<file path="config.mk">
export PLATFORM = asap7
export DESIGN_NAME = img_rsz_raster_reorder
export DESIGN_NICKNAME = d
export VERILOG_FILES = /design/src/rtl/img_rsz_raster_reorder.sv
export SDC_FILE = /design/constraint.sdc
export NUM_CORES = 2
export LEC_CHECK = 0
export ABC_AREA = 1
export ABC_CLOCK_PERIOD_IN_PS = 302
export BUFFER_PORTS_ARGS = -buffer_cell BUFx2_ASAP7_75t_R
export CAP_MARGIN = 15
export CORE_ASPECT_RATIO = 0.75
export CORE_MARGIN = 1.5
export CORE_UTILIZATION = 52
export CORNER = BC
export CTS_CLUSTER_DIAMETER = 5
export CTS_CLUSTER_SIZE = 20
export DETAILED_ROUTE_END_ITERATION = 6
export GPL_TIMING_DRIVEN = 0
export PLACE_DENSITY = 0.75
export SLEW_MARGIN = 10
export SYNTH_ARGS = -nofsm -noshare
export SYNTH_HDL_FRONTEND = slang
export SYNTH_SLANG_ARGS = --single-unit
</file>
<file path="constraint.sdc">
# times in ps, capacitances in fF
create_clock -name Clk -period 302 [get_ports Clk]
set_clock_uncertainty 15 [all_clocks]
set_input_delay 15.1 -clock Clk [delete_from_list [all_inputs] [get_ports Clk]]
set_output_delay 15.1 -clock Clk [all_outputs]
set_load 5 [all_outputs]
</file>
<file path="src/rtl/img_rsz_raster_reorder.sv">
// rtl/img_rsz_raster_reorder.sv - raster-order reorder buffer behind the image resizer
//
// Purpose: pixels arrive tagged with their (X,Y) location in arbitrary block-completion
// order. Each is written into an RSZ_W x RSZ_H frame store and an occupancy bit is set.
// A raster read pointer drains occupied locations in strict raster order into one output
// register, tagging each pixel with SOF/EOL/EOF.
//
// Ports:
//   Clk, Reset              clock, asynchronous active-high reset
//   InPxlData/X/Y/Vld/Rdy   input pixel stream (ready only drops during Abort)
//   Abort                   synchronous clear of occupancy, pointers and output
//   OutPxlData/Sof/Eol/Eof  raster-ordered output pixel and frame markers
//   OutVld/OutRdy           output handshake
//   FrameCnt                number of EOF handshakes, wraps
//   ErrDup, ErrRange        sticky error flags, cleared only by Reset
//
// Build option: define IMG_RSZ_REORDER_ERR_EN to enable ErrDup/ErrRange; otherwise both
// are tied low (duplicates still overwrite, out-of-range pixels are still dropped).

module img_rsz_raster_reorder #(
  parameter  int PRIM_W    = 8,
  parameter  int COLOR_NUM = 3,
  parameter  int RSZ_W     = 8,
  parameter  int RSZ_H     = 8,
  localparam int X_W       = $clog2(RSZ_W),
  localparam int Y_W       = $clog2(RSZ_H)
) (
  input  logic                        Clk,
  input  logic                        Reset,
  input  logic [COLOR_NUM*PRIM_W-1:0] InPxlData,
  input  logic [X_W-1:0]              InPxlX,
  input  logic [Y_W-1:0]              InPxlY,
  input  logic                        InPxlVld,
  output logic                        InPxlRdy,
  input  logic                        Abort,
  output logic [COLOR_NUM*PRIM_W-1:0] OutPxlData,
  output logic                        OutSof,
  output logic                        OutEol,
  output logic                        OutEof,
  output logic                        OutVld,
  input  logic                        OutRdy,
  output logic [15:0]                 FrameCnt,
  output logic                        ErrDup,
  output logic                        ErrRange
);

  localparam int DW = COLOR_NUM * PRIM_W;
  localparam int N  = RSZ_W * RSZ_H;
  localparam int IW = (N > 1) ? $clog2(N) : 1;
  localparam logic [X_W-1:0] X_LAST = X_W'(RSZ_W - 1);
  localparam logic [Y_W-1:0] Y_LAST = Y_W'(RSZ_H - 1);

  typedef enum logic {IDLE, ACTIVE} state_t;

  state_t          state_q, state_d;
  logic [DW-1:0]   mem_q [N];
  logic [N-1:0]    occ_q, occ_d;
  logic [X_W-1:0]  rd_x_q, rd_x_d;
  logic [Y_W-1:0]  rd_y_q, rd_y_d;
  logic [DW-1:0]   out_data_q, out_data_d;
  logic            out_vld_q, out_vld_d;
  logic            out_sof_q, out_sof_d;
  logic            out_eol_q, out_eol_d;
  logic            out_eof_q, out_eof_d;
  logic [15:0]     frame_cnt_q, frame_cnt_d;

  logic            in_range, wr_en, rd_en, out_hs;
  logic [IW-1:0]   wr_idx, rd_idx;

  assign InPxlRdy = !Abort;
  // Widen before comparing so the check stays meaningful for non-power-of-two sizes.
  assign in_range = (int'(InPxlX) < RSZ_W) && (int'(InPxlY) < RSZ_H);
  assign wr_en    = InPxlVld && InPxlRdy && in_range;
  assign wr_idx   = IW'(InPxlY) * IW'(RSZ_W) + IW'(InPxlX);
  assign rd_idx   = IW'(rd_y_q) * IW'(RSZ_W) + IW'(rd_x_q);
  assign out_hs   = out_vld_q && OutRdy;
  assign rd_en    = !Abort && occ_q[rd_idx] && (!out_vld_q || OutRdy);

  always_comb begin
    occ_d       = occ_q;
    rd_x_d      = rd_x_q;
    rd_y_d      = rd_y_q;
    out_data_d  = out_data_q;
    out_vld_d   = out_vld_q;
    out_sof_d   = out_sof_q;
    out_eol_d   = out_eol_q;
    out_eof_d   = out_eof_q;
    frame_cnt_d = frame_cnt_q + 16'(out_hs && out_eof_q);
    state_d     = state_q;

    if (out_hs) out_vld_d = 1'b0;

    if (rd_en) begin
      occ_d[rd_idx] = 1'b0;
      out_vld_d     = 1'b1;
      out_data_d    = mem_q[rd_idx];
      out_sof_d     = (rd_x_q == '0) && (rd_y_q == '0);
      out_eol_d     = (rd_x_q == X_LAST);
      out_eof_d     = (rd_x_q == X_LAST) && (rd_y_q == Y_LAST);
      if (rd_x_q == X_LAST) begin
        rd_x_d = '0;
        rd_y_d = (rd_y_q == Y_LAST) ? '0 : rd_y_q + 1'b1;
      end else begin
        rd_x_d = rd_x_q + 1'b1;
      end
    end

    // Applied after the read clear: a same-cycle write to the location being read is
    // the next frame's pixel and must stay occupied.
    if (wr_en) occ_d[wr_idx] = 1'b1;

    if (Abort) begin
      occ_d     = '0;
      rd_x_d    = '0;
      rd_y_d    = '0;
      out_vld_d = 1'b0;
    end

    // The FSM only tracks whether a frame is in flight; it gates nothing.
    case (state_q)
      IDLE:    if (wr_en) state_d = ACTIVE;
      ACTIVE:  if (out_hs && out_eof_q && (occ_d == '0)) state_d = IDLE;
      default: state_d = IDLE;
    endcase
    if (Abort) state_d = IDLE;
  end

  always_ff @(posedge Clk or posedge Reset) begin
    if (Reset) begin
      state_q     <= IDLE;
      occ_q       <= '0;
      rd_x_q      <= '0;
      rd_y_q      <= '0;
      out_data_q  <= '0;
      out_vld_q   <= 1'b0;
      out_sof_q   <= 1'b0;
      out_eol_q   <= 1'b0;
      out_eof_q   <= 1'b0;
      frame_cnt_q <= '0;
    end else begin
      state_q     <= state_d;
      occ_q       <= occ_d;
      rd_x_q      <= rd_x_d;
      rd_y_q      <= rd_y_d;
      out_data_q  <= out_data_d;
      out_vld_q   <= out_vld_d;
      out_sof_q   <= out_sof_d;
      out_eol_q   <= out_eol_d;
      out_eof_q   <= out_eof_d;
      frame_cnt_q <= frame_cnt_d;
    end
  end

  // Frame store has no reset; occupancy alone decides what is valid.
  always_ff @(posedge Clk) begin
    if (wr_en) mem_q[wr_idx] <= InPxlData;
  end

`ifdef IMG_RSZ_REORDER_ERR_EN
  logic err_dup_q, err_range_q;

  always_ff @(posedge Clk or posedge Reset) begin
    if (Reset) begin
      err_dup_q   <= 1'b0;
      err_range_q <= 1'b0;
    end else begin
      // An occupied location being drained this cycle is a legal next-frame write.
      if (wr_en && occ_q[wr_idx] && !(rd_en && (rd_idx == wr_idx))) err_dup_q <= 1'b1;
      if (InPxlVld && InPxlRdy && !in_range) err_range_q <= 1'b1;
    end
  end

  assign ErrDup   = err_dup_q;
  assign ErrRange = err_range_q;
`else
  assign ErrDup   = 1'b0;
  assign ErrRange = 1'b0;
`endif

  assign OutPxlData = out_data_q;
  assign OutVld     = out_vld_q;
  assign OutSof     = out_sof_q;
  assign OutEol     = out_eol_q;
  assign OutEof     = out_eof_q;
  assign FrameCnt   = frame_cnt_q;

endmodule
</file>
==> metrics <==
post-synthesis register bit count=1650; Finished Cell Area=about 1300 um2; Netlist cell types=39; FP Rows=between 100 and 150; DIE AREA=2430 um2; Worst VDD drop=just under 9 mV; filler-free cell count of the finished design=around 9.5k; I/O pin total=between 80 and 90; fin util=60.4%; CTS tree=done; CP delay by family, top=buffers and inverters; Leak Pwr=~940 nW; share of cells above drive strength 1=around a third; WHS=roughly 7.8 ps; global-route wire length before repair=60700 um; antenna fix cells=0; Final GP Congestion=roughly 0.78; multi-input logic area=between 500 and 600 um2; Initial Utilization=52.5%; violated checks=setup timing; most used flip-flop cell after synthesis=DFFHQNx1; DRT Wirelength=about 48000 um; CP arrival=between 400 and 500 ps; Pwr Total=between 0.02 and 0.03 W; DR iter-0 viols=2321; Post-Synthesis Cell Area=between 1000 and 1500 um2; vias per inst=roughly 9.8; Setup crit end kind=register; Crit Path Max Fanout=10; Inserted Clock Buffers=around 170; clock root cell=BUFx16f; Worst setup SP type=register; drt wl/cell=5.04 um; hold crit path type=input port to async pin; dpl cells=between 8k and 9k; HPWL Detailed=approximately 34000 um; final hold vios=0; post-synthesis cell count=8228; CP Cell Sequence=BUFx2, BUFx4f, BUFx3, BUFx3, AOI21x1, NAND3x1, NAND3x1, NAND2x1, AO21x1; core area=~2100 um2; Tightest Pin Transition=~150 ps; Vias=92.9k; layout filler cell count=~10k; Final ANT Viol Nets=0; Final Setup Violations=97; commonest non-fill, non-tap cells in the layout=DFFHQNx1 (1536), NAND2x1 (1370), OA21x2 (1338); worst path bufs/invs=4; GRT Util Overall=~22%; clk sinks=between 1.5k and 2k; vias in the first global route=between 70k and 80k; Port Buf Inserts=70; Mapped Avg Cell Area=0.135 um2; Area Growth Syn to Fin=15.0%; share of the yosys chip area belonging to registers=roughly 44%; dpl cell area=1140 um2; Die W=56.4 um; Die Height=~43 um; pwr dens=19600 nW/um2; CP max stage cell=DFFASRHQNx1; DR DRC count=0; MaxCap Viol Count=0; GRT overflow=0; RSZ-0062 raised after global routing=yes; Worst Slack Setup Final=-34.7 ps; Nets=slightly below 9k; status=complete, but fails checks; Initial DRT Pass Iterations=6; Max stage delay on crit path=approximately 38 ps; Synth warnings=1; critical path class=register to register; clk buf depth=4; Critical Path RT=approximately 370 ps; fmax=about 3000 MHz; Post-synth ARST share=just under 7%; Final Cycle Share=111%; number of H-tree levels=4; most common cell after layout, fill and taps aside=DFFHQNx1; largest net degree at the start of global routing=about 50; storage element area=roughly 490 um2; Final min period=around 340 ps; Clk Latency, worst-skew pair=~100 ps; Slew headroom=a little over 50%; fin. max-slew vios=0; Worst-path clk slew=11 ps
==> tightest hold or removal path, stage by stage <==
cell	delay, ps
BUFx2	10
BUFx2	12
BUFx2	12
BUFx2	12
BUFx2	12
BUFx2	12
BUFx2	13
INVx3	4
BUFx2	44
==> area by class of cell <==
cell class,count,area share (%)
tie,116,0.397
inverter,574,2.00
clock buffer,223,6.77
sequential,1650,38.4
buffer,761,5.53
tap,443,1.01
multi-input combinational,5239,42.3
clock inverter,71,0.983
timing repair buffer,376,2.64
==> power breakdown <==
part,internal (W),total (W),switching [W]
registers,0.00922,0.00976,0.000542
clock network,0.00879,0.0129,0.00412
logic,0.00124,0.00246,0.00122
==> sequential cells by signal (all words and copies together), names as in the netlist <==
signal      count
OutEof          1
occ_q          64
mem_q        1536
OutPxlData     24
OutVld          1
FrameCnt       16
rd_y_q          3
OutSof          1
rd_x_q          3
OutEol          1
==> cell families after synthesis <==
logic type / synth area share, %
buf+inv: 7.41
other cells: 0.00786
xor+xnor: 0.216
flops: 44.1
compound gates: 30.3
simple gates: 17.9
==> what timing repair did <==
item / 4_1_cts / 5_1_grt
pin swaps: 82 / 123
endpoints found under the hold margin: 1574 / 0
endpoints found under the setup margin: 98 / 96
hold buffers: 189 / 0
setup buffers: 42 / 58
cloned: 9 / 9
resized for setup: 479 / 111
==> metrics by stage <==
| step | TNS (ps) | setup WS, ps |
|---|---|---|
| 4_1_cts | -473 | -11.5 |
| 5_1_grt | -2118 | -31.1 |
| 3_3_place_gp | -7424 | -77.8 |
| 6_report | -1579 | -34.7 |
| 2_1_floorplan | 0 | 24.0 |
| 3_5_place_dp | -3760 | -79.3 |
==> final timing paths <==
| check | start | endpoint | slack (ps) | cells after the start |
|---|---|---|---|---|
| worst max-delay path | rd_x_q[2] | OutPxlData[23] | -35 | 9 |
| worst min-delay path | Reset | occ_q[31] | 8 | 9 |
| worst max register to register | rd_x_q[2] | OutPxlData[23] | -35 | 9 |
| worst min register to register | OutSof | OutSof | 23 | 1 |
| max in group asynchronous | Reset | OutPxlData[18] | 128 | 11 |
| min in group Clk | InPxlData[13] | mem_q[2][13] | 12 | 8 |
==> Yosys cell counts, types with 3 or more instances <==
cell type,instances,share of area (%)
BUFx6f,9,0.12
NOR2x1,661,5.2
NOR3x1,5,0.072
NAND2x2,3,0.039
XOR2x2,15,0.22
DFFHQNx1,1536,40
OA22x2,207,2.7
AND3x1,38,0.30
AOI22x1,136,1.8
OA21x2,1338,12
AOI21x1,260,2.7
NAND2x1,1374,11
OAI21x1,189,2.0
NAND3x1,74,1.1
INVx1,570,2.2
OAI22x1,308,4.0
AO22x1,49,0.58
AND2x2,19,0.15
AO21x1,527,4.1
OR4x1,22,0.20
BUFx3,17,0.13
BUFx2,730,4.8
AOI221x1,3,0.055
DFFASRHQNx1,114,3.9
BUFx4,5,0.046
==> routing by layer <==
layer | track usage (%) | routed length, um
M2 | 45.2 | 13000
M3 | 39.8 | 19800
M4 | 20.2 | 12100
M5 | 6.02 | 2340
M6 | 0.685 | 547
M7 | 0 | 7
Power figures use the tool's default switching activity.
